This design was run with a modified .lib file in place of the original IHP SG13G2 PDK's. Gate delays, capacitances and power were changed (see the excerpt below), so these are not the results of the original IHP SG13G2. The PDK's .lef, .gds and wire RC files are unchanged.

<file path="config.mk">
export PLATFORM = ihp-sg13g2
export DESIGN_NAME = station_scheduler
export DESIGN_NICKNAME = d
export VERILOG_FILES = /design/src/rtl/station_scheduler.sv
export SDC_FILE = /design/constraint.sdc
export NUM_CORES = 1
export LEC_CHECK = 0
export BUFFER_PORTS_ARGS = -buffer_cell sg13g2_buf_2
export CORE_MARGIN = 20
export CORE_UTILIZATION = 60
export CTS_CLUSTER_DIAMETER = 80
export DETAILED_ROUTE_END_ITERATION = 6
export LIB_FILES = /design/modified/sg13g2_stdcell_typ_1p20V_25C.lib
export PLACE_DENSITY = 0.92
export SETUP_SLACK_MARGIN = 0.3
export SLEW_MARGIN = 15
export SYNTH_ARGS = -nofsm -noshare
export SYNTH_HDL_FRONTEND = slang
export SYNTH_SLANG_ARGS = --single-unit
</file>
<file path="constraint.sdc">
create_clock -name clk -period 1.95 [get_ports clk]
set_input_delay 0.2925 -clock clk [delete_from_list [all_inputs] [get_ports clk]]
set_output_delay 0.2925 -clock clk [all_outputs]
set_load 0.01 [all_outputs]
</file>
<file path="src/rtl/station_scheduler.sv">
// rtl/station_scheduler.sv - age-ordered issue scheduler for the reservation stations
// Allocates free stations, tracks relative age, and issues the oldest ready hazard-free station.
module station_scheduler #(
  parameter int NUM_ST = 4,
  parameter int SEL_W  = 2
) (
  input  logic                  clk,
  input  logic                  a_rst,
  input  logic                  dec_valid,
  output logic                  dec_ready,
  output logic [NUM_ST-1:0]     st_feed,
  input  logic [NUM_ST-1:0]     st_complete,
  input  logic [NUM_ST-1:0]     st_ready,
  input  logic [NUM_ST-1:0]     st_will_complete,
  input  logic [NUM_ST-1:0]     st_ld_mem,
  input  logic [NUM_ST-1:0]     st_lock_loads,
  input  logic [3*NUM_ST-1:0]   st_a_adr,
  input  logic [3*NUM_ST-1:0]   st_b_adr,
  input  logic [4*NUM_ST-1:0]   st_d_adr,
  input  logic [4*NUM_ST-1:0]   st_lock_wr,
  input  logic [9*NUM_ST-1:0]   st_lock_rd,
  input  logic                  exe_stall,
  output logic [NUM_ST-1:0]     st_ack,
  output logic                  iss_valid,
  output logic [SEL_W-1:0]      iss_sel,
  output logic                  iss_retire,
  output logic [NUM_ST-1:0]     inflight
);

  logic [NUM_ST-1:0]             valid;
  logic [NUM_ST-1:0][NUM_ST-1:0] age;  // age[i][j]: station i is older than station j
  logic [NUM_ST-1:0]             free;
  logic [NUM_ST-1:0]             feed_sel;
  logic [NUM_ST-1:0]             blocked;
  logic [NUM_ST-1:0]             eligible;
  logic [SEL_W-1:0]              ack_idx;
  logic                          raw, war, waw, mem;

  always_comb begin
    free     = ~valid & st_complete;
    feed_sel = '0;
    for (int i = NUM_ST - 1; i >= 0; i--) begin
      if (free[i]) begin
        feed_sel    = '0;
        feed_sel[i] = 1'b1;
      end
    end
  end

  assign dec_ready = |free;
  assign st_feed   = dec_valid ? feed_sel : '0;
  assign inflight  = valid;

  // Station i is blocked by any valid older station j that it conflicts with.
  always_comb begin
    blocked = '0;
    raw = 1'b0;
    war = 1'b0;
    waw = 1'b0;
    mem = 1'b0;
    for (int i = 0; i < NUM_ST; i++) begin
      for (int j = 0; j < NUM_ST; j++) begin
        raw = st_lock_wr[4*j+3] &
              ((st_lock_wr[4*j +: 3] == st_a_adr[3*i +: 3]) |
               (st_lock_wr[4*j +: 3] == st_b_adr[3*i +: 3]));
        war = st_d_adr[4*i+3] &
              ((st_d_adr[4*i +: 3] == st_lock_rd[9*j +: 3]) |
               (st_d_adr[4*i +: 3] == st_lock_rd[9*j+3 +: 3]) |
               (st_d_adr[4*i +: 3] == st_lock_rd[9*j+6 +: 3]));
        waw = st_d_adr[4*i+3] & st_lock_wr[4*j+3] &
              (st_d_adr[4*i +: 3] == st_lock_wr[4*j +: 3]);
        mem = st_ld_mem[i] & st_lock_loads[j];
        if ((j != i) && valid[j] && age[j][i] && (raw || war || waw || mem))
          blocked[i] = 1'b1;
      end
    end
  end

  assign eligible = valid & st_ready & ~blocked & {NUM_ST{~exe_stall}};

  always_comb begin
    st_ack  = eligible;
    ack_idx = '0;
    for (int i = 0; i < NUM_ST; i++) begin
      for (int j = 0; j < NUM_ST; j++) begin
        if ((j != i) && eligible[j] && age[j][i])
          st_ack[i] = 1'b0;
      end
    end
    for (int i = 0; i < NUM_ST; i++) begin
      if (st_ack[i])
        ack_idx = SEL_W'(i);
    end
  end

  always_ff @(posedge clk or posedge a_rst) begin
    if (a_rst) begin
      valid      <= '0;
      age        <= '0;
      iss_valid  <= 1'b0;
      iss_sel    <= '0;
      iss_retire <= 1'b0;
    end else begin
      for (int k = 0; k < NUM_ST; k++) begin
        if (st_feed[k]) begin
          valid[k] <= 1'b1;
          age[k]   <= '0;
          for (int j = 0; j < NUM_ST; j++) begin
            if (j != k)
              age[j][k] <= valid[j];
          end
        end
      end
      // A fed station is never acked in the same cycle, so these never collide.
      for (int i = 0; i < NUM_ST; i++) begin
        if (st_ack[i] && st_will_complete[i])
          valid[i] <= 1'b0;
      end
      iss_valid  <= |st_ack;
      if (|st_ack)
        iss_sel <= ack_idx;
      iss_retire <= |(st_ack & st_will_complete);
    end
  end

endmodule

</file>
<file path="ihp-sg13g2_excerpts/config.mk">
# From ihp-sg13g2/config.mk (excerpt)
# A value set with ?= is a default, which the design's own settings replace.
export DONT_USE_CELLS += \
sg13g2_lgcp_1 \
sg13g2_sighold \
sg13g2_slgcp_1 \
sg13g2_dfrbp_2
export IO_PLACER_V ?= Metal2
export IO_PLACER_H ?= Metal3
export MIN_ROUTING_LAYER    ?= Metal2
export MAX_ROUTING_LAYER    ?= Metal5
</file>
<file path="ihp-sg13g2_excerpts/tech.lef">
# From ihp-sg13g2/lef/sg13g2_tech.lef (excerpt)
LAYER Metal1
  TYPE ROUTING ;
  DIRECTION HORIZONTAL ;
  PITCH 0.42 ;
  WIDTH 0.16 ;
END Metal1
LAYER Metal2
  TYPE ROUTING ;
  DIRECTION VERTICAL ;
  PITCH 0.48 ;
  WIDTH 0.20 ;
END Metal2
LAYER Metal3
  TYPE ROUTING ;
  DIRECTION HORIZONTAL ;
  PITCH 0.42 ;
  WIDTH 0.20 ;
END Metal3
LAYER Metal4
  TYPE ROUTING ;
  DIRECTION VERTICAL ;
  PITCH 0.48 ;
  WIDTH 0.20 ;
END Metal4
LAYER Metal5
  TYPE ROUTING ;
  DIRECTION HORIZONTAL ;
  PITCH 0.42 ;
  WIDTH 0.20 ;
END Metal5
# From ihp-sg13g2/lef/sg13g2_stdcell.lef (excerpt)
SITE CoreSite
  CLASS CORE ;
  SIZE 0.48 BY 3.78 ;
END CoreSite
</file>
<file path="ihp-sg13g2_excerpts/setRC.tcl">
# From ihp-sg13g2/setRC.tcl (excerpt)
# Resistance in kohm and capacitance in pF, per um of wire. Final timing uses extracted values instead.
set_layer_rc -layer Metal2 -resistance 2.53519E-03 -capacitance 1.69121E-04
set_layer_rc -layer Metal3 -resistance 1.54329E-03 -capacitance 1.82832E-04
set_layer_rc -layer Metal4 -resistance 6.31424E-04 -capacitance 1.66454E-04
set_layer_rc -layer Metal5 -resistance 6.84051E-04 -capacitance 8.57431E-05
set_wire_rc -signal -resistance 2.07259E-03 -capacitance 1.73072E-04
set_wire_rc -clock -resistance 2.48603E-03 -capacitance 1.44812E-04
</file>
<file path="ihp-sg13g2_excerpts/modified/cells.lib">
/* modified .lib (not the original values) */
/* Excerpt of the modified library that the flow read. It holds, for a selection of cell families,
   the type with the most total area after synthesis of the first run. Some cells of the worst setup
   path after layout of the first run are included. Delay tables are given for some arcs of that
   path, cut to the rows and columns near its slews and loads. Of an arc's conditions, only those
   that set its delay on the path are kept. Further tables are examples, with their first few index
   points only. Everything else is left out. */
/* /design/modified/sg13g2_stdcell_typ_1p20V_25C.lib (modified) */
library (sg13g2_stdcell_typ_1p20V_25C) {
  delay_model : table_lookup;
  capacitive_load_unit (1,pf);
  leakage_power_unit : "1pW";
  time_unit : "1ns";
  voltage_unit : "1V";
  nom_voltage : 1.2;
  power_lut_template (POWER_7x7ds1) {
    variable_1 : input_transition_time;
    variable_2 : total_output_net_capacitance;
  }
  lu_table_template (TIMING_DELAY_7x7ds1) {
    variable_1 : input_net_transition;
    variable_2 : total_output_net_capacitance;
  }
  power_lut_template (passive_POWER_7x1ds1) {
    variable_1 : input_transition_time;
  }
  cell (sg13g2_a221oi_1) {
    area : 14.5152;
    pin (Y) {
      direction : "output";
      function : "!((A1*A2)+(B1*B2)+C1)";
      timing () {
        related_pin : "A2";
        timing_sense : negative_unate;
        timing_type : combinational;
        when : "(A1 * B1 * !B2 * !C1)";
        cell_rise (TIMING_DELAY_7x7ds1) {
          index_1 ("0.0186, 0.0966, 0.174");
          index_2 ("0.001, 0.0234, 0.039");
          values ( \
            "0.0913382, 0.245075, 0.350742", \
            "0.114644, 0.269348, 0.375175", \
            "0.130476, 0.287381, 0.393376" \
          );
        }
      }
    }
    pin (A1) {
      direction : "input";
      capacitance : 0.0024919;
    }
    pin (A2) {
      direction : "input";
      capacitance : 0.00252207;
    }
    pin (B1) {
      direction : "input";
      capacitance : 0.00245661;
    }
    pin (B2) {
      direction : "input";
      capacitance : 0.0025373;
    }
    pin (C1) {
      direction : "input";
      capacitance : 0.00239896;
    }
  }
  cell (sg13g2_a22oi_1) {
    area : 10.8486;
    cell_leakage_power : 190.245;
    pin (Y) {
      direction : "output";
      function : "!((A1*A2)+(B1*B2))";
    }
    pin (A1) {
      direction : "input";
      capacitance : 0.00260703;
    }
    pin (A2) {
      direction : "input";
      capacitance : 0.00260038;
    }
    pin (B1) {
      direction : "input";
      capacitance : 0.00255181;
    }
    pin (B2) {
      direction : "input";
      capacitance : 0.00253293;
    }
  }
  cell (sg13g2_and4_1) {
    area : 14.5152;
    cell_leakage_power : 180.772;
    pin (X) {
      direction : "output";
      function : "(A*B*C*D)";
    }
    pin (A) {
      direction : "input";
      capacitance : 0.00218019;
    }
    pin (B) {
      direction : "input";
      capacitance : 0.00229613;
    }
    pin (C) {
      direction : "input";
      capacitance : 0.00229189;
    }
    pin (D) {
      direction : "input";
      capacitance : 0.00229922;
    }
  }
  cell (sg13g2_and4_2) {
    area : 16.3296;
    pin (X) {
      direction : "output";
      function : "(A*B*C*D)";
      timing () {
        related_pin : "D";
        timing_sense : positive_unate;
        timing_type : combinational;
        cell_fall (TIMING_DELAY_7x7ds1) {
          index_1 ("0.0186, 0.0966");
          index_2 ("0.001, 0.0468");
          values ( \
            "0.0782865, 0.139182", \
            "0.115698, 0.176998" \
          );
        }
      }
    }
    pin (A) {
      direction : "input";
      capacitance : 0.00218378;
    }
    pin (B) {
      direction : "input";
      capacitance : 0.00229317;
    }
    pin (C) {
      direction : "input";
      capacitance : 0.00229116;
    }
    pin (D) {
      direction : "input";
      capacitance : 0.00229733;
    }
  }
  cell (sg13g2_buf_2) {
    area : 9.072;
    pin (X) {
      direction : "output";
      function : "A";
      timing () {
        related_pin : "A";
        timing_sense : positive_unate;
        timing_type : combinational;
        cell_fall (TIMING_DELAY_7x7ds1) {
          index_1 ("0.0186, 0.0966, 0.174");
          index_2 ("0.001, 0.0468, 0.078, 0.1296");
          values ( \
            "0.0439543, 0.088249, 0.113548, 0.154933", \
            "0.0700767, 0.115307, 0.140668, 0.182028", \
            "0.087251, 0.133853, 0.159324, 0.200676" \
          );
        }
      }
    }
    pin (A) {
      direction : "input";
      capacitance : 0.00204302;
    }
  }
  cell (sg13g2_buf_8) {
    area : 23.5872;
    cell_leakage_power : 1198.35;
    pin (X) {
      direction : "output";
      function : "A";
      internal_power () {
        related_pin : "A";
        rise_power (POWER_7x7ds1) {
          index_1 ("0.0186, 0.0966");
          index_2 ("0.001, 0.1872");
          values ( \
            "0.067538, 0.0752622", \
            "0.0662076, 0.0715525" \
          );
        }
      }
    }
    pin (A) {
      direction : "input";
      capacitance : 0.00668131;
    }
  }
  cell (sg13g2_dfrbpq_1) {
    area : 48.9888;
    cell_leakage_power : 678.986;
    pin (Q) {
      direction : "output";
      function : "IQ";
      timing () {
        related_pin : "CLK";
        timing_sense : non_unate;
        timing_type : rising_edge;
        cell_rise (TIMING_DELAY_7x7ds1) {
          index_1 ("0.0186, 0.0966, 0.174");
          index_2 ("0.001, 0.0234");
          values ( \
            "0.146933, 0.208263", \
            "0.18225, 0.24412", \
            "0.206379, 0.268135" \
          );
        }
      }
    }
    pin (CLK) {
      direction : "input";
      capacitance : 0.00216035;
      internal_power () {
        rise_power (passive_POWER_7x1ds1) {
          index_1 ("0.0186, 0.0966");
          values ( \
            "0.0141399, 0.0136454" \
          );
        }
      }
    }
    pin (D) {
      direction : "input";
      capacitance : 0.0011073;
    }
    pin (RESET_B) {
      direction : "input";
      capacitance : 0.00396759;
    }
    ff (IQ,IQN) {
      clear : "RESET_B'";
      clocked_on : "CLK";
      next_state : "D";
    }
  }
  cell (sg13g2_inv_1) {
    area : 5.4432;
    cell_leakage_power : 116.556;
    pin (Y) {
      direction : "output";
      function : "!(A)";
      timing () {
        related_pin : "A";
        timing_sense : negative_unate;
        timing_type : combinational;
        cell_rise (TIMING_DELAY_7x7ds1) {
          index_1 ("0.0186, 0.0966, 0.174");
          index_2 ("0.001, 0.0234");
          values ( \
            "0.0211816, 0.0874438", \
            "0.0410284, 0.1312", \
            "0.0509431, 0.165861" \
          );
        }
      }
    }
    pin (A) {
      direction : "input";
      capacitance : 0.0028101;
    }
  }
  cell (sg13g2_nand2_1) {
    area : 7.2576;
    pin (Y) {
      direction : "output";
      function : "!(A*B)";
      timing () {
        related_pin : "B";
        timing_sense : negative_unate;
        timing_type : combinational;
        cell_fall (TIMING_DELAY_7x7ds1) {
          index_1 ("0.0186, 0.0966");
          index_2 ("0.001, 0.0234");
          values ( \
            "0.0210365, 0.076905", \
            "0.0358166, 0.099036" \
          );
        }
      }
    }
    pin (A) {
      direction : "input";
      capacitance : 0.00230874;
    }
    pin (B) {
      direction : "input";
      capacitance : 0.0023825;
    }
  }
  cell (sg13g2_nand3_1) {
    area : 9.072;
    cell_leakage_power : 106.365;
    pin (Y) {
      direction : "output";
      function : "!(A*B*C)";
    }
    pin (A) {
      direction : "input";
      capacitance : 0.00230382;
    }
    pin (B) {
      direction : "input";
      capacitance : 0.00240759;
    }
    pin (C) {
      direction : "input";
      capacitance : 0.00238334;
    }
  }
  cell (sg13g2_nor3_1) {
    area : 9.072;
    cell_leakage_power : 184.463;
    pin (Y) {
      direction : "output";
      function : "!(A+B+C)";
      timing () {
        related_pin : "A";
        timing_sense : negative_unate;
        timing_type : combinational;
        cell_rise (TIMING_DELAY_7x7ds1) {
          index_1 ("0.0186, 0.0966");
          index_2 ("0.001, 0.0234, 0.039");
          values ( \
            "0.0575749, 0.206702, 0.309107", \
            "0.076755, 0.227238, 0.329964" \
          );
        }
      }
    }
    pin (A) {
      direction : "input";
      capacitance : 0.00289054;
    }
    pin (B) {
      direction : "input";
      capacitance : 0.00290137;
    }
    pin (C) {
      direction : "input";
      capacitance : 0.00278281;
    }
  }
  cell (sg13g2_o21ai_1) {
    area : 9.072;
    cell_leakage_power : 157.034;
    pin (Y) {
      direction : "output";
      function : "!((A1+A2)*B1)";
      timing () {
        related_pin : "A1";
        timing_sense : negative_unate;
        timing_type : combinational;
        cell_rise (TIMING_DELAY_7x7ds1) {
          index_1 ("0.0186, 0.0966");
          index_2 ("0.001, 0.0234");
          values ( \
            "0.0621626, 0.207973", \
            "0.0886739, 0.23811" \
          );
        }
      }
    }
    pin (A1) {
      direction : "input";
      capacitance : 0.00374242;
    }
    pin (A2) {
      direction : "input";
      capacitance : 0.00370807;
    }
    pin (B1) {
      direction : "input";
      capacitance : 0.00356269;
    }
  }
  cell (sg13g2_or2_1) {
    area : 9.072;
    cell_leakage_power : 164.3;
    pin (X) {
      direction : "output";
      function : "(A+B)";
      timing () {
        related_pin : "A";
        timing_sense : positive_unate;
        timing_type : combinational;
        cell_rise (TIMING_DELAY_7x7ds1) {
          index_1 ("0.0186, 0.0966, 0.174");
          index_2 ("0.001, 0.0234");
          values ( \
            "0.040584, 0.0880855", \
            "0.0673419, 0.11522", \
            "0.0845978, 0.133102" \
          );
        }
      }
    }
    pin (A) {
      direction : "input";
      capacitance : 0.00190094;
    }
    pin (B) {
      direction : "input";
      capacitance : 0.00176878;
    }
  }
  cell (sg13g2_xnor2_1) {
    area : 14.5152;
    cell_leakage_power : 216.191;
    pin (Y) {
      direction : "output";
      function : "!(A^B)";
      timing () {
        related_pin : "B";
        timing_sense : positive_unate;
        timing_type : combinational;
        when : "A";
        cell_fall (TIMING_DELAY_7x7ds1) {
          index_1 ("0.0186, 0.0966, 0.174");
          index_2 ("0.001, 0.0234");
          values ( \
            "0.0755369, 0.17135", \
            "0.109156, 0.207502", \
            "0.130985, 0.230546" \
          );
        }
      }
      internal_power () {
        related_pin : "B";
        rise_power (POWER_7x7ds1) {
          index_1 ("0.0186, 0.0966, 0.174");
          index_2 ("0.001, 0.0234");
          values ( \
            "0.0105002, 0.0104565", \
            "0.0100551, 0.0102632", \
            "0.0100624, 0.0102816" \
          );
        }
      }
    }
    pin (A) {
      direction : "input";
      capacitance : 0.00517205;
    }
    pin (B) {
      direction : "input";
      capacitance : 0.00468125;
    }
  }
}
</file>
Results with the modified .lib:
Cells and area after synthesis of the first run, for the excerpt's cell types
- cells by type (library cell ; number ; total area (um2)):
    xnor2_1 ; 148 ; 2148.2
    dfrbpq_1 ; 20 ; 979.8
    buf_8 ; 22 ; 518.9
    nand3_1 ; 54 ; 489.9
    nand2_1 ; 47 ; 341.1
    o21ai_1 ; 19 ; 172.4
    nor3_1 ; 17 ; 154.2
    a22oi_1 ; 13 ; 141.0
    a221oi_1 ; 7 ; 101.6
    and4_1 ; 7 ; 101.6
    inv_1 ; 17 ; 92.5
    buf_2 ; 6 ; 54.4
    or2_1 ; 5 ; 45.4
    other types (20) ; 179 ; 2288.0
    total ; 561 ; 7629.1

Cell delays on the worst setup path of the routed design of the first run
Loads are pin plus wire capacitance. Wire resistance can move a delay away from a plain table lookup.
- path type: input port to output port
- arrival at the input port: 0.2925 ns
- arcs (library cell ; pins ; transitions ; wire delay to the input (ns) ; input slew (ns) ; output load (pF) ; cell delay (ns)):
    buf_2 ; A to X ; fall to fall ; 0.0000 ; 0.0001 ; 0.0506 ; 0.0844
    buf_2 ; A to X ; fall to fall ; 0.0006 ; 0.0621 ; 0.0438 ; 0.0998
    xnor2_1 ; B to Y ; fall to fall ; 0.0005 ; 0.0577 ; 0.0077 ; 0.1216
    nand3b_1 ; C to Y ; fall to rise ; 0.0001 ; 0.0675 ; 0.0050 ; 0.0382
    a21oi_1 ; A2 to Y ; rise to fall ; 0.0000 ; 0.0296 ; 0.0041 ; 0.0469
    a221oi_1 ; A2 to Y ; fall to rise ; 0.0000 ; 0.0350 ; 0.0208 ; 0.2318
    and4_1 ; B to X ; rise to rise ; 0.0006 ; 0.2418 ; 0.0101 ; 0.2061
    nand2_1 ; B to Y ; rise to fall ; 0.0002 ; 0.0599 ; 0.0057 ; 0.0414
    and4_2 ; D to X ; fall to fall ; 0.0001 ; 0.0295 ; 0.0170 ; 0.1047
    buf_2 ; A to X ; fall to fall ; 0.0004 ; 0.0384 ; 0.0148 ; 0.0639
- data arrival time: 1.3340 ns
- data required time: 1.6575 ns
- setup slack: 0.3236 ns

Results with the modified .lib:
==> metrics.txt, run 1 <==
# TYPE chip_impl_metric gauge
chip_impl_metric{name="setup_viol",unit=""} 0
chip_impl_metric{name="seq_area",unit="um2"} 980
chip_impl_metric{name="synth.mux.area_fraction",unit="%"} 0
chip_impl_metric{name="place_congestion",unit=""} 0.587
chip_impl_metric{name="synth_unique_cells",unit=""} 33
chip_impl_metric{name="final_max_slew_viol_count",unit=""} 0
chip_impl_metric{name="design.core.area",unit="mm2"} 0.0123
chip_impl_metric{name="finish.instance_area",unit="mm2"} 0.00822
chip_impl_metric{name="chipHeight",unit="um"} 153
chip_impl_metric{name="row_count",unit=""} 29
chip_impl_info{name="worstSetupEndpointType",value="output pin"} 1
chip_impl_metric{name="vias",unit=""} 4639
chip_impl_info{name="worst-setup-path-type",value="primary input to output pin"} 1
chip_impl_metric{name="finalClockSkew",unit="ns"} 0.00316
chip_impl_metric{name="fraction_of_power_consumed_by_sequential_logic",unit="%"} 41.4
chip_impl_metric{name="net_switching",unit="mW"} 0.804
chip_impl_metric{name="final.setup.tns",unit="ns"} 0
chip_impl_metric{name="ys_seq_area_share",unit="%"} 12.8
chip_impl_info{name="post_synth_main_area_contributors",value="sg13g2_xnor2_1 (28%), sg13g2_dfrbpq_1 (13%), sg13g2_xor2_1 (10%)"} 1
chip_impl_metric{name="global_route_total_overflow",unit=""} 0
chip_impl_metric{name="final_layout_size_suffix_gt1_share",unit="%"} 23.2
chip_impl_metric{name="post_synth_inst_count",unit=""} 561
chip_impl_metric{name="filler_cell_count",unit=""} 630
chip_impl_metric{name="final-hold-violation-count",unit=""} 0
chip_impl_metric{name="arrival",unit="ns"} 1.33
chip_impl_metric{name="grt_use_total",unit="%"} 11.9
chip_impl_info{name="slowest_stage",value="sg13g2_a221oi_1"} 1
chip_impl_metric{name="routed_wire_length_per_instance",unit="um"} 31.4
chip_impl_metric{name="synth_xor_xnor_area_share",unit="%"} 38.4
chip_impl_metric{name="drtAntennaViolNets",unit=""} 0
chip_impl_metric{name="first_pass_grt_wire_length",unit="um"} 32200
chip_impl_metric{name="nWellTaps",unit=""} 0
chip_impl_info{name="synth_commonest_cells",value="sg13g2_xnor2_1 (148), sg13g2_nand3_1 (54), sg13g2_xor2_1 (54)"} 1
chip_impl_metric{name="clk_latency",unit="ns"} 0.12
chip_impl_metric{name="first_pass_iters",unit=""} 4
chip_impl_info{name="crit_family",value="simple AND/OR/NAND/NOR gates"} 1
chip_impl_metric{name="postLayoutSetupSlackWorst",unit="ns"} 0.324
chip_impl_metric{name="worst_ep_required_time",unit="ns"} 1.66
chip_impl_metric{name="min_period_over_period",unit="%"} 83.4
chip_impl_metric{name="area_of_the_multi_input_gates",unit="mm2"} 0.00556
chip_impl_info{name="timing.critical_path.mode_cell",value="sg13g2_buf_2"} 1
chip_impl_metric{name="syn2layout_area_growth",unit="%"} 7.78
chip_impl_metric{name="clkPwrFrac",unit="%"} 9.0
chip_impl_info{name="synth.most_common_cell",value="sg13g2_xnor2_1"} 1
chip_impl_info{name="holdCritPathClass",value="register to register"} 1
chip_impl_metric{name="syn_area",unit="mm2"} 0.00763
chip_impl_metric{name="clock_tree.buffer_depth",unit=""} 2
chip_impl_info{name="crit_chain",value="buf_2 > buf_2 > xnor2_1 > nand3b_1 > a21oi_1 > a221oi_1 > and4_1 > nand2_1 > and4_2 > buf_2"} 1
chip_impl_metric{name="grt_pass1_vias",unit=""} 4506
chip_impl_info{name="clock_root_buffer",value="sg13g2_buf_4"} 1
chip_impl_metric{name="final_cells",unit=""} 682
chip_impl_metric{name="wirelength_metal2",unit="um"} 10300
chip_impl_metric{name="largest_driver_fanout_on_the_critical_path",unit=""} 7
chip_impl_metric{name="comb_power_share",unit="%"} 49.5
chip_impl_metric{name="timing.critical_path.slowest_cell_delay",unit="ns"} 0.23
chip_impl_metric{name="design.die.area",unit="mm2"} 0.0233
chip_impl_metric{name="worstPathBufferInverterCount",unit=""} 3
chip_impl_metric{name="yosys_warnings",unit=""} 1
chip_impl_metric{name="largest_net_degree_at_the_start_of_global_routing",unit=""} 9
chip_impl_metric{name="post-dp-hpwl",unit="um"} 18000
chip_impl_metric{name="cts.reportedPaths.clkPinSlew",unit="ns"} 0.03
chip_impl_metric{name="total_number_of_clock_tree_sinks",unit=""} 20
chip_impl_metric{name="place.detailed.instances",unit=""} 671
chip_impl_metric{name="ir_worst_vdd",unit="mV"} 7.05
chip_impl_metric{name="simple_gate_share_of_the_synthesized_area",unit="%"} 26.3
chip_impl_metric{name="start_util",unit="%"} 62.0
chip_impl_metric{name="num-nets-final",unit=""} 800
chip_impl_info{name="dominant_register_cell_in_the_synthesized_netlist",value="sg13g2_dfrbpq_1"} 1
chip_impl_metric{name="design_power_total",unit="mW"} 2.78
chip_impl_metric{name="chipWidth",unit="um"} 153
chip_impl_metric{name="placed_area",unit="mm2"} 0.00806
chip_impl_info{name="critPathLaunchType",value="primary input"} 1
chip_impl_metric{name="post-route-drc-count",unit=""} 0
chip_impl_metric{name="internal_power",unit="mW"} 1.98
chip_impl_metric{name="synth_top_area_share",unit="%"} 28.2
chip_impl_info{name="tritoncts",value="built"} 1
chip_impl_metric{name="leakage_power_summed_over_all_cells",unit="nW"} 549
chip_impl_metric{name="dr.first_iter.drc_count",unit=""} 513
chip_impl_metric{name="power-per-cell-area",unit="mW/mm2"} 338
chip_impl_metric{name="cts.htree.levels",unit=""} 2
chip_impl_metric{name="relSlewSlack",unit="%"} 84.0
chip_impl_metric{name="final_period_minus_worst_setup_slack",unit="ns"} 1.63
chip_impl_info{name="largest_family_of_logic_cells_by_synthesized_area",value="XOR/XNOR gates"} 1
chip_impl_metric{name="drt-vias-per-instance",unit=""} 6.80
chip_impl_metric{name="placement.setup.worst_slack",unit="ns"} 0.242
chip_impl_info{name="grt_setup_unrepaired",value="yes"} 1
chip_impl_metric{name="synth-compound-area-share",unit="%"} 8.06
chip_impl_metric{name="wl_metal4",unit="um"} 1740
chip_impl_metric{name="routed_wirelength",unit="um"} 21400
chip_impl_metric{name="p_sw_share",unit="%"} 28.9
chip_impl_info{name="synth_top_area_cell",value="sg13g2_xnor2_1"} 1
chip_impl_metric{name="antenna-diode-count",unit=""} 0
chip_impl_metric{name="numPortBuffers",unit=""} 132
chip_impl_metric{name="grt_antenna_before_repair",unit=""} 0
chip_impl_metric{name="r2r_slack",unit="ns"} 0.57
chip_impl_metric{name="drv.max_cap_violation_count",unit=""} 0
chip_impl_info{name="result_of_the_run",value="finished, final reports clean"} 1
chip_impl_metric{name="postSynthNetCount",unit=""} 677
chip_impl_metric{name="avgSynthCellArea",unit="um2"} 13.6
chip_impl_metric{name="worst_margin_slew",unit="ns"} 0.401
chip_impl_metric{name="utilization",unit="%"} 66.8
chip_impl_metric{name="metal3RoutedLength",unit="um"} 9330
chip_impl_metric{name="drv_fanout",unit=""} 0
chip_impl_metric{name="ys_ff_latch",unit=""} 20
chip_impl_metric{name="clock.fmax",unit="MHz"} 615
chip_impl_metric{name="final.hold.worst_slack",unit="ns"} 0.269
chip_impl_metric{name="design.portCount",unit=""} 133
chip_impl_metric{name="cts_made_buffers",unit=""} 5
## sequential cells by signal (all words and copies together), names as in the netlist
| name | count |
|---|---|
| age | 12 |
| inflight | 4 |
| iss_sel | 2 |
| iss_retire | 1 |
| iss_valid | 1 |
## layout make-up
cell class	instances	share of cell area, %
multi-input cells	470	67.6
repair buffers	170	18.5
flip-flops and latches	20	11.9
inverters	17	1.13
clock buffers	5	0.883
## tightest hold or removal path, stage by stage, from the launching register on
cell and delay, ns:
sg13g2_dfrbpq_1 0.19, sg13g2_nand2_1 0.03, sg13g2_nand2_1 0.02
## power groups by stage
stage | Combinational [mW] | Sequential (mW) | Clock (mW)
floorplan | 0.998 | 1.10 | 0
global placement | 1.26 | 1.15 | 0
detailed placement | 1.31 | 1.15 | 0
CTS | 1.32 | 1.14 | 0.250
global route | 1.46 | 1.17 | 0.268
finish | 1.38 | 1.15 | 0.251
## placed cells by master (no fill, tap or decap), drive strengths merged, types with 2 or more instances in the layout
cell type | synthesis | routed
nand4 | 30 | 30
nand3b | 7 | 7
a21oi | 15 | 15
a21o | 5 | 5
a22oi | 13 | 13
dfrbpq | 20 | 20
xor2 | 54 | 54
buf | 54 | 175
xnor2 | 148 | 148
or2 | 5 | 5
nor3 | 18 | 18
nand2b | 2 | 2
o21ai | 19 | 19
and4 | 7 | 7
and2 | 9 | 9
and3 | 4 | 4
nand3 | 54 | 54
nand2 | 47 | 47
inv | 17 | 17
nor4 | 12 | 12
a221oi | 7 | 7
nor2 | 6 | 6
nor2b | 6 | 6
## per-layer routing
| layer | global-route usage, % | vias up | part of all wire (%) |
|---|---|---|---|
| Metal5 | 0 | - | 0 |
| Metal2 | 30.6 | 2195 | 48 |
| Metal4 | 0.370 | 0 | 8.1 |
| Metal3 | 18.3 | 295 | 44 |
| Metal1 | - | 2149 | - |
## timing repair
item | 4_1_cts | 5_1_grt
setup buffers | 1 | 5
hold buffers | 0 | 0
endpoints found under the hold margin | 0 | 0
resized for setup | 5 | 11
pin swaps | 1 | 8
endpoints found under the setup margin | 4 | 3
## logic make-up (layout without fill, tap and decap cells)
family | Yosys count | count (layout)
AO/OA/AOI/OAI | 59 | 59
flip-flops | 20 | 20
XOR/XNOR | 202 | 202
buffers and inverters | 71 | 192
AND/OR/NAND/NOR | 209 | 209
## final timing paths
path / end / from / cells after the start
worst max-delay path: st_ack[3] / st_d_adr[0] / 10
worst min-delay path: age[4] / age[4] / 2
worst max register to register: iss_sel[0] / inflight[1] / 12
worst min register to register: age[4] / age[4] / 2
max in group asynchronous: age[11] / a_rst / 3
min in group asynchronous: age[7] / a_rst / 2
Power figures use the tool's default switching activity.
==> run 2, diff against run 1 <==
- ABC_AREA: unset -> 1
- CORE_UTILIZATION: 60 -> 54
- PLACE_DENSITY: 0.92 -> 0.84
- clock period: 1.95 -> 1.45 ns (I/O delays scaled with it)
Results with the modified .lib:
==> run 2 against run 1 <==
Against the previous run: total power is 41% higher; synthesized area grew 30%; register-to-register slack worse by 0.13 ns; sequential power increased by 37%; die area is 32% higher; final cell count increased by 87%; non-clock buffer count rose by 21; clock-buffer cell count is the same; hold slack got worse by 0.038 ns.
==> metrics.txt, run 2 <==
# TYPE chip_impl_metric gauge
chip_impl_info{name="result_of_the_run",value="finished, final reports clean"} 1
chip_impl_metric{name="global_route_total_overflow",unit=""} 0
chip_impl_metric{name="postLayoutSetupSlackWorst",unit="ns"} 0.318
chip_impl_metric{name="total_number_of_clock_tree_sinks",unit=""} 20
chip_impl_info{name="timing.critical_path.mode_cell",value="sg13g2_nand2_1"} 1
chip_impl_info{name="slowest_stage",value="sg13g2_nand3_1"} 1
chip_impl_metric{name="worstPathBufferInverterCount",unit=""} 4
chip_impl_metric{name="dr.first_iter.drc_count",unit=""} 673
chip_impl_metric{name="final_max_slew_viol_count",unit=""} 0
chip_impl_metric{name="post_synth_inst_count",unit=""} 1121
chip_impl_metric{name="drv_fanout",unit=""} 0
chip_impl_metric{name="syn2layout_area_growth",unit="%"} 16.0
chip_impl_metric{name="drt-vias-per-instance",unit=""} 5.82
chip_impl_info{name="crit_family",value="simple AND/OR/NAND/NOR gates"} 1
chip_impl_metric{name="place.detailed.instances",unit=""} 1251
chip_impl_info{name="busiest_layer",value="Metal2"} 1
chip_impl_metric{name="worst_margin_slew",unit="ns"} 0.236
chip_impl_metric{name="avgSynthCellArea",unit="um2"} 8.88
chip_impl_metric{name="r2r_cells",unit=""} 12
chip_impl_metric{name="largest_register_ffs",unit=""} 12
chip_impl_metric{name="num-nets-final",unit=""} 1390
chip_impl_metric{name="grtUsagemetal3",unit="%"} 18.8
chip_impl_metric{name="chipHeight",unit="um"} 176
chip_impl_metric{name="finish.instance_area",unit="mm2"} 0.0115
chip_impl_metric{name="fraction_of_power_consumed_by_sequential_logic",unit="%"} 39.9
chip_impl_metric{name="row_count",unit=""} 35
chip_impl_metric{name="first_pass_grt_wire_length",unit="um"} 43300
chip_impl_info{name="tritoncts",value="built"} 1
chip_impl_metric{name="setup_viol",unit=""} 0
chip_impl_metric{name="design.die.area",unit="mm2"} 0.0309
chip_impl_info{name="synth_top_area_cell",value="sg13g2_nand2_1"} 1
chip_impl_metric{name="syn_area",unit="mm2"} 0.00995
chip_impl_info{name="min-delay-start",value="st_will_complete[0]"} 1
chip_impl_metric{name="min_period_over_period",unit="%"} 78.0
chip_impl_metric{name="utilization",unit="%"} 64.5
chip_impl_metric{name="design_power_total",unit="mW"} 3.93
chip_impl_metric{name="final.setup.tns",unit="ns"} 0
chip_impl_metric{name="routed_wire_length_per_instance",unit="um"} 22.8
chip_impl_metric{name="clock_tree.buffer_depth",unit=""} 2
chip_impl_metric{name="final_period_minus_worst_setup_slack",unit="ns"} 1.13
chip_impl_metric{name="start_util",unit="%"} 55.6
chip_impl_info{name="worst_hold_path.endpoint",value="iss_retire"} 1
chip_impl_info{name="source_of_the_worst_register_to_register_timing_path",value="inflight[2]"} 1
chip_impl_metric{name="timing.critical_path.slowest_cell_delay",unit="ns"} 0.08
chip_impl_metric{name="design.portCount",unit=""} 133
chip_impl_metric{name="grt_util_metal2",unit="%"} 29.4
chip_impl_info{name="dominant_register_cell_in_the_synthesized_netlist",value="sg13g2_dfrbpq_1"} 1
chip_impl_metric{name="clkPwrFrac",unit="%"} 8.4
chip_impl_metric{name="internal_power",unit="mW"} 2.79
chip_impl_metric{name="yosys_warnings",unit=""} 1
chip_impl_metric{name="cts.htree.levels",unit=""} 2
chip_impl_info{name="holdCritPathClass",value="primary input to register"} 1
chip_impl_info{name="r2r_end",value="iss_sel[0]"} 1
chip_impl_metric{name="clk_latency",unit="ns"} 0.13
chip_impl_metric{name="placed_area",unit="mm2"} 0.0105
chip_impl_info{name="synth.most_common_cell",value="sg13g2_nand2_1"} 1
chip_impl_metric{name="p_sw_share",unit="%"} 29.2
chip_impl_metric{name="largest_driver_fanout_on_the_critical_path",unit=""} 7
chip_impl_info{name="post_synth_main_area_contributors",value="sg13g2_nand2_1 (54%), sg13g2_dfrbpq_1 (9.8%), sg13g2_nand3_1 (9.5%)"} 1
chip_impl_metric{name="synth_unique_cells",unit=""} 24
chip_impl_metric{name="worst_ep_required_time",unit="ns"} 1.23
chip_impl_info{name="worstSetupEndpointType",value="output pin"} 1
chip_impl_info{name="critPathLaunchType",value="primary input"} 1
chip_impl_metric{name="ys_seq_area_share",unit="%"} 9.85
chip_impl_info{name="registers.top_by_ff_count",value="age"} 1
chip_impl_info{name="worst-setup-path-type",value="primary input to output pin"} 1
chip_impl_metric{name="final.hold.worst_slack",unit="ns"} 0.231
chip_impl_metric{name="ys_ff_latch",unit=""} 20
chip_impl_metric{name="net_switching",unit="mW"} 1.15
chip_impl_metric{name="nWellTaps",unit=""} 0
chip_impl_metric{name="clock.fmax",unit="MHz"} 884
chip_impl_metric{name="global_route.usage.metal4",unit="%"} 0.692
chip_impl_metric{name="routed_wirelength",unit="um"} 29000
chip_impl_metric{name="first_pass_iters",unit=""} 5
chip_impl_info{name="final_cell_mix",value="sg13g2_nand2_1 (726), sg13g2_buf_2 (128), sg13g2_nand3_1 (104)"} 1
chip_impl_metric{name="final-hold-violation-count",unit=""} 0
chip_impl_metric{name="antenna-diode-count",unit=""} 0
chip_impl_metric{name="vias",unit=""} 7401
chip_impl_metric{name="final_layout_size_suffix_gt1_share",unit="%"} 20.8
chip_impl_metric{name="power-per-cell-area",unit="mW/mm2"} 341
chip_impl_metric{name="design.core.area",unit="mm2"} 0.0179
chip_impl_metric{name="cts_made_buffers",unit=""} 5
chip_impl_metric{name="post-dp-hpwl",unit="um"} 23300
chip_impl_info{name="final_common_cell",value="sg13g2_nand2_1"} 1
chip_impl_metric{name="drv.max_cap_violation_count",unit=""} 0
chip_impl_metric{name="synth_top_area_share",unit="%"} 53.5
chip_impl_info{name="grt_setup_unrepaired",value="yes"} 1
chip_impl_metric{name="arrival",unit="ns"} 0.91
chip_impl_metric{name="relSlewSlack",unit="%"} 90.6
chip_impl_metric{name="ir_worst_vdd",unit="mV"} 19.3
chip_impl_info{name="clock_root_buffer",value="sg13g2_buf_4"} 1
chip_impl_metric{name="cts.reportedPaths.clkPinSlew",unit="ns"} 0.03
chip_impl_metric{name="grt_pass1_vias",unit=""} 6812
chip_impl_metric{name="place_congestion",unit=""} 0.537
chip_impl_metric{name="leakage_power_summed_over_all_cells",unit="nW"} 835
chip_impl_info{name="crit_chain",value="buf_4 > inv_4 > buf_2 > nand2_1 > nand2_1 > nand3_1 > nand3_1 > nand2_1 > nand3_1 > nand2_1 > nand2_1 > nor2_2 > nand2_1 > nand2_1 > nor2_2 > buf_2"} 1
chip_impl_metric{name="numPortBuffers",unit=""} 132
chip_impl_metric{name="postSynthNetCount",unit=""} 1237
chip_impl_metric{name="finalClockSkew",unit="ns"} 0.00396
chip_impl_metric{name="drtAntennaViolNets",unit=""} 0
chip_impl_metric{name="r2r_slack",unit="ns"} 0.44
chip_impl_metric{name="grt_antenna_before_repair",unit=""} 0
chip_impl_metric{name="grt_use_total",unit="%"} 11.9
chip_impl_metric{name="comb_power_share",unit="%"} 51.7
chip_impl_metric{name="chipWidth",unit="um"} 176
chip_impl_metric{name="final_cells",unit=""} 1272
chip_impl_metric{name="largest_net_degree_at_the_start_of_global_routing",unit=""} 9
chip_impl_metric{name="worstHoldPathCells",unit=""} 3
chip_impl_metric{name="placement.setup.worst_slack",unit="ns"} 0.244
chip_impl_info{name="synth_commonest_cells",value="sg13g2_nand2_1 (734), sg13g2_nand3_1 (104), sg13g2_inv_1 (94)"} 1
chip_impl_metric{name="post-route-drc-count",unit=""} 0
## run 2: changes by cell type in the layout (fill, tap and decap cells not counted), moves of 28 or more
cell            delta
sg13g2_nand3_1    +50
sg13g2_inv_1      +75
sg13g2_nand2_2    +32
sg13g2_nand4_1    -28
sg13g2_xor2_1     -54
sg13g2_xnor2_1   -148
sg13g2_nand2_1   +679
## run 2: worst register-to-register path, stage delays in order, from the launching register on
cell and delay [ns]:
sg13g2_dfrbpq_1 0.23, sg13g2_inv_2 0.10, sg13g2_nor3_1 0.12, sg13g2_nand2_2 0.04
sg13g2_nor2_2 0.09, sg13g2_nand2_1 0.05, sg13g2_nand2_1 0.02, sg13g2_nor2_2 0.03
sg13g2_buf_1 0.04, sg13g2_buf_1 0.07, sg13g2_nor2_2 0.06, sg13g2_nand3_1 0.05
sg13g2_nand2_1 0.02
## run 2: worst max path at each step
| stage | cells after the start | slack, ns | startpoint | end |
|---|---|---|---|---|
| after floorplan | 17 | 0.55 | st_d_adr[9] | inflight[2] |
| after global placement | 15 | 0.26 | st_lock_wr[1] | st_ack[2] |
| after detailed placement | 15 | 0.24 | st_lock_wr[2] | st_ack[1] |
| after CTS | 17 | 0.30 | st_d_adr[14] | st_ack[2] |
| after global routing | 15 | 0.28 | st_d_adr[13] | st_ack[3] |
| final | 16 | 0.32 | st_d_adr[6] | st_ack[2] |
## run 2: repair_timing
item / 4_1_cts / 5_1_grt
hold buffers: 0 / 0
pin swaps: 5 / 21
setup buffers: 5 / 11
setup endpoints to repair: 4 / 7
gates resized for setup: 36 / 111
hold endpoints to repair: 0 / 0
## run 2: cells by family after synthesis
| group | count (synthesis) | synth area share (%) |
|---|---|---|
| buffers and inverters | 168 | 17.9 |
| AO/OA/AOI/OAI | 20 | 1.82 |
| AND/OR/NAND/NOR | 913 | 70.5 |
| flip-flops | 20 | 9.85 |
## run 2: area by class of cell
type                       instances  area, um2
fill                            1065       6360
timing repair buffer             191       2320
multi-input combinational        933       7230
inverter                         123        940
sequential                        20        985
clock buffer                       5       72.6
## run 2: routing by layer
metal	vias up	wire [um]
Metal5	-	25
Metal4	10	3160
Metal3	501	12500
Metal2	3211	13300
Metal1	3679	-
## run 2: power by group through the flow
stage,Combinational (mW),Sequential [mW],Clock [mW]
floorplan,1.37,1.49,0
global placement,1.73,1.55,0
detailed placement,1.76,1.55,0
CTS,1.80,1.55,0.331
global route,2.20,1.60,0.354
finish,2.03,1.57,0.331
==> run 3, diff against run 2 <==
- clock period: 1.45 -> 1 ns (I/O delays scaled with it)
Results with the modified .lib:
==> run 3 against run 2 <==
Against the previous run: the run now ends with setup timing unresolved; hold slack got worse by 0.049 ns; core utilization increased by 7.3 points; non-clock buffer count increased by 95; flip-flop and latch count unchanged; total power increased by 76%; highest routed layer unchanged; die area unchanged; largest cell class unchanged; worst setup slack got worse by 0.38 ns; clock skew increased by 0.0031 ns; largest power group unchanged; sequential share of layout area decreased by 0.86 points; combinational power increased by 100%.
==> metrics.txt, run 3 (same netlist as run 2, synthesis figures left out) <==
# TYPE chip_impl_metric gauge
chip_impl_info{name="result_of_the_run",value="complete, but fails checks"} 1
chip_impl_info{name="failed_checks",value="setup timing"} 1
chip_impl_metric{name="post-dp-hpwl",unit="um"} 23800
chip_impl_info{name="source_of_the_worst_register_to_register_timing_path",value="inflight[0]"} 1
chip_impl_info{name="holdCritPathClass",value="primary input to register"} 1
chip_impl_metric{name="clock.fmax",unit="MHz"} 942
chip_impl_metric{name="place.detailed.instances",unit=""} 1290
chip_impl_metric{name="drv_fanout",unit=""} 0
chip_impl_metric{name="place_congestion",unit=""} 0.538
chip_impl_metric{name="row_count",unit=""} 35
chip_impl_metric{name="dr.first_iter.drc_count",unit=""} 886
chip_impl_info{name="beginning_of_the_critical_path",value="st_d_adr[0]"} 1
chip_impl_metric{name="design.portCount",unit=""} 133
chip_impl_metric{name="first_pass_grt_wire_length",unit="um"} 48100
chip_impl_metric{name="largest_net_degree_at_the_start_of_global_routing",unit=""} 9
chip_impl_info{name="slowest_stage",value="sg13g2_nand3_1"} 1
chip_impl_metric{name="chipHeight",unit="um"} 176
chip_impl_metric{name="clkPwrFrac",unit="%"} 8.7
chip_impl_metric{name="start_util",unit="%"} 55.6
chip_impl_info{name="crit_chain",value="buf_8 > buf_4 > nand2_1 > nand2_1 > nand3_1 > nand3_1 > nand2_1 > nand3_1 > nand2_1 > nand2_2 > nor2_2 > buf_2 > nand2_2 > nand2_2 > nor2_2 > buf_1 > buf_2 > nand2_1 > nand2b_1 > inv_1 > nand2_1"} 1
chip_impl_info{name="worstSetupEndpointType",value="register"} 1
chip_impl_metric{name="metal3RoutedLength",unit="um"} 13400
chip_impl_metric{name="vias",unit=""} 8335
chip_impl_metric{name="final-hold-violation-count",unit=""} 0
chip_impl_metric{name="grt_use_total",unit="%"} 13.4
chip_impl_info{name="clock_root_buffer",value="sg13g2_buf_4"} 1
chip_impl_metric{name="cts-hold-fix-buffers",unit=""} 0
chip_impl_metric{name="net_switching",unit="mW"} 2.09
chip_impl_metric{name="design.core.area",unit="mm2"} 0.0179
chip_impl_metric{name="clock_tree.buffer_depth",unit=""} 2
chip_impl_metric{name="min_period_over_period",unit="%"} 106
chip_impl_metric{name="worst_margin_slew",unit="ns"} 0.170
chip_impl_info{name="registers.top_by_ff_count",value="age"} 1
chip_impl_metric{name="num-nets-final",unit=""} 1485
chip_impl_metric{name="first_pass_iters",unit=""} 5
chip_impl_metric{name="largest_driver_fanout_on_the_critical_path",unit=""} 8
chip_impl_metric{name="placed_area",unit="mm2"} 0.0109
chip_impl_metric{name="drtAntennaViolNets",unit=""} 0
chip_impl_metric{name="cts.reportedPaths.clkPinSlew",unit="ns"} 0.03
chip_impl_metric{name="grt_antenna_before_repair",unit=""} 0
chip_impl_info{name="timing.critical_path.mode_cell",value="sg13g2_nand2_1"} 1
chip_impl_metric{name="p_sw_share",unit="%"} 30.1
chip_impl_metric{name="fraction_of_power_consumed_by_sequential_logic",unit="%"} 32.7
chip_impl_metric{name="relSlewSlack",unit="%"} 93.2
chip_impl_info{name="critPathLaunchType",value="primary input"} 1
chip_impl_metric{name="wirelength_metal2",unit="um"} 14500
chip_impl_metric{name="internal_power",unit="mW"} 4.83
chip_impl_metric{name="antenna-diode-count",unit=""} 0
chip_impl_metric{name="arrival",unit="ns"} 1.08
chip_impl_metric{name="postLayoutSetupSlackWorst",unit="ns"} -0.0616
chip_impl_metric{name="finish.instance_area",unit="mm2"} 0.0128
chip_impl_metric{name="final_cells",unit=""} 1370
chip_impl_metric{name="drt-vias-per-instance",unit=""} 6.08
chip_impl_metric{name="total_number_of_clock_tree_sinks",unit=""} 20
chip_impl_metric{name="power-per-cell-area",unit="mW/mm2"} 539
chip_impl_metric{name="utilization",unit="%"} 71.7
chip_impl_metric{name="routed_wire_length_per_instance",unit="um"} 24.6
chip_impl_info{name="final_common_cell",value="sg13g2_nand2_1"} 1
chip_impl_metric{name="ir_worst_vdd",unit="mV"} 23.3
chip_impl_metric{name="final_layout_size_suffix_gt1_share",unit="%"} 24.2
chip_impl_metric{name="global_route_total_overflow",unit=""} 0
chip_impl_metric{name="nWellTaps",unit=""} 0
chip_impl_metric{name="worst_ep_required_time",unit="ns"} 1.02
chip_impl_metric{name="finalClockSkew",unit="ns"} 0.00710
chip_impl_metric{name="final_max_slew_viol_count",unit=""} 0
chip_impl_metric{name="grt_pass1_vias",unit=""} 7287
chip_impl_metric{name="wl_metal4",unit="um"} 5780
chip_impl_info{name="min-delay-start",value="st_will_complete[2]"} 1
chip_impl_metric{name="post-route-drc-count",unit=""} 0
chip_impl_info{name="grt_setup_unrepaired",value="yes"} 1
chip_impl_metric{name="final_period_minus_worst_setup_slack",unit="ns"} 1.06
chip_impl_metric{name="drv.max_cap_violation_count",unit=""} 0
chip_impl_metric{name="routed_wirelength",unit="um"} 33800
chip_impl_metric{name="setup_viol",unit=""} 11
chip_impl_metric{name="syn2layout_area_growth",unit="%"} 29.1
chip_impl_info{name="worst-setup-path-type",value="primary input to register"} 1
chip_impl_metric{name="cts_made_buffers",unit=""} 5
chip_impl_metric{name="numPortBuffers",unit=""} 132
chip_impl_metric{name="cts.htree.levels",unit=""} 2
chip_impl_metric{name="largest_register_ffs",unit=""} 12
chip_impl_metric{name="area_of_the_multi_input_gates",unit="mm2"} 0.00736
chip_impl_metric{name="filler_cell_count",unit=""} 902
chip_impl_metric{name="design_power_total",unit="mW"} 6.92
chip_impl_metric{name="timing.critical_path.slowest_cell_delay",unit="ns"} 0.08
chip_impl_info{name="tritoncts",value="built"} 1
chip_impl_metric{name="design.die.area",unit="mm2"} 0.0309
chip_impl_info{name="final_cell_mix",value="sg13g2_nand2_1 (699), sg13g2_buf_2 (150), sg13g2_nand3_1 (104)"} 1
chip_impl_metric{name="leakage_power_summed_over_all_cells",unit="nW"} 749
chip_impl_metric{name="seq_area",unit="um2"} 985
chip_impl_metric{name="comb_power_share",unit="%"} 58.6
chip_impl_metric{name="clk_latency",unit="ns"} 0.13
chip_impl_metric{name="chipWidth",unit="um"} 176
==> run 3: timing repair <==
| item | CTS | global route |
|---|---|---|
| pin swaps | 30 | 23 |
| setup buffers | 42 | 30 |
| endpoints found under the setup margin | 28 | 29 |
| gates resized for setup | 146 | 53 |
==> run 3: metrics by stage <==
stage | hold slack, ns | setup slack (ns) | setup TNS (ns)
2_1_floorplan | 0.236 | 0.179 | 0
3_3_place_gp | 0.227 | -0.0263 | -0.0573
3_5_place_dp | 0.223 | -0.0382 | -0.236
4_1_cts | 0.177 | 0.0509 | 0
5_1_grt | 0.178 | -0.0991 | -0.718
6_report | 0.182 | -0.0616 | -0.321
==> run 3: per-layer routing <==
layer | global-route usage [%] | part of all wire [%] | vias up
Metal5 | 0 | 0.41 | -
Metal4 | 1.28 | 17 | 30
Metal3 | 19.4 | 40 | 807
Metal2 | 34.8 | 43 | 3618
Metal1 | - | - | 3880
==> run 3: worst paths after layout <==
path                               end  slack [ns]  depth (start not counted)
min in group asynchronous  inflight[1]        0.25                          2
max reg2reg                 iss_sel[0]       -0.03                         15
min reg2reg                 iss_sel[1]        0.24                          2
min                         iss_retire        0.18                          3
max                         iss_sel[0]       -0.06                         21
max in group asynchronous  inflight[3]        0.55                          3
==> run 3: power by group through the flow <==
stage	clock network (mW)	logic [mW]	registers [mW]
finish	0.602	4.05	2.26
floorplan	0	2.01	2.16
CTS	0.562	3.32	2.22
global route	0.636	4.31	2.28
global placement	0	2.68	2.22
detailed placement	0	2.74	2.23
==> run 3: final cells by class <==
| class | count | area share [%] |
|---|---|---|
| Multi-Input combinational cell | 933 | 57.3 |
| Clock buffer | 8 | 0.734 |
| Inverter | 123 | 7.94 |
| Timing Repair Buffer | 286 | 26.4 |
| Sequential cell | 20 | 7.67 |
==> run 3: worst max-delay path, delay by kind of cell <==
kind	cells	cell delay [ns]
and+or+nand+nor	15	0.59
buffers and inverters	6	0.35
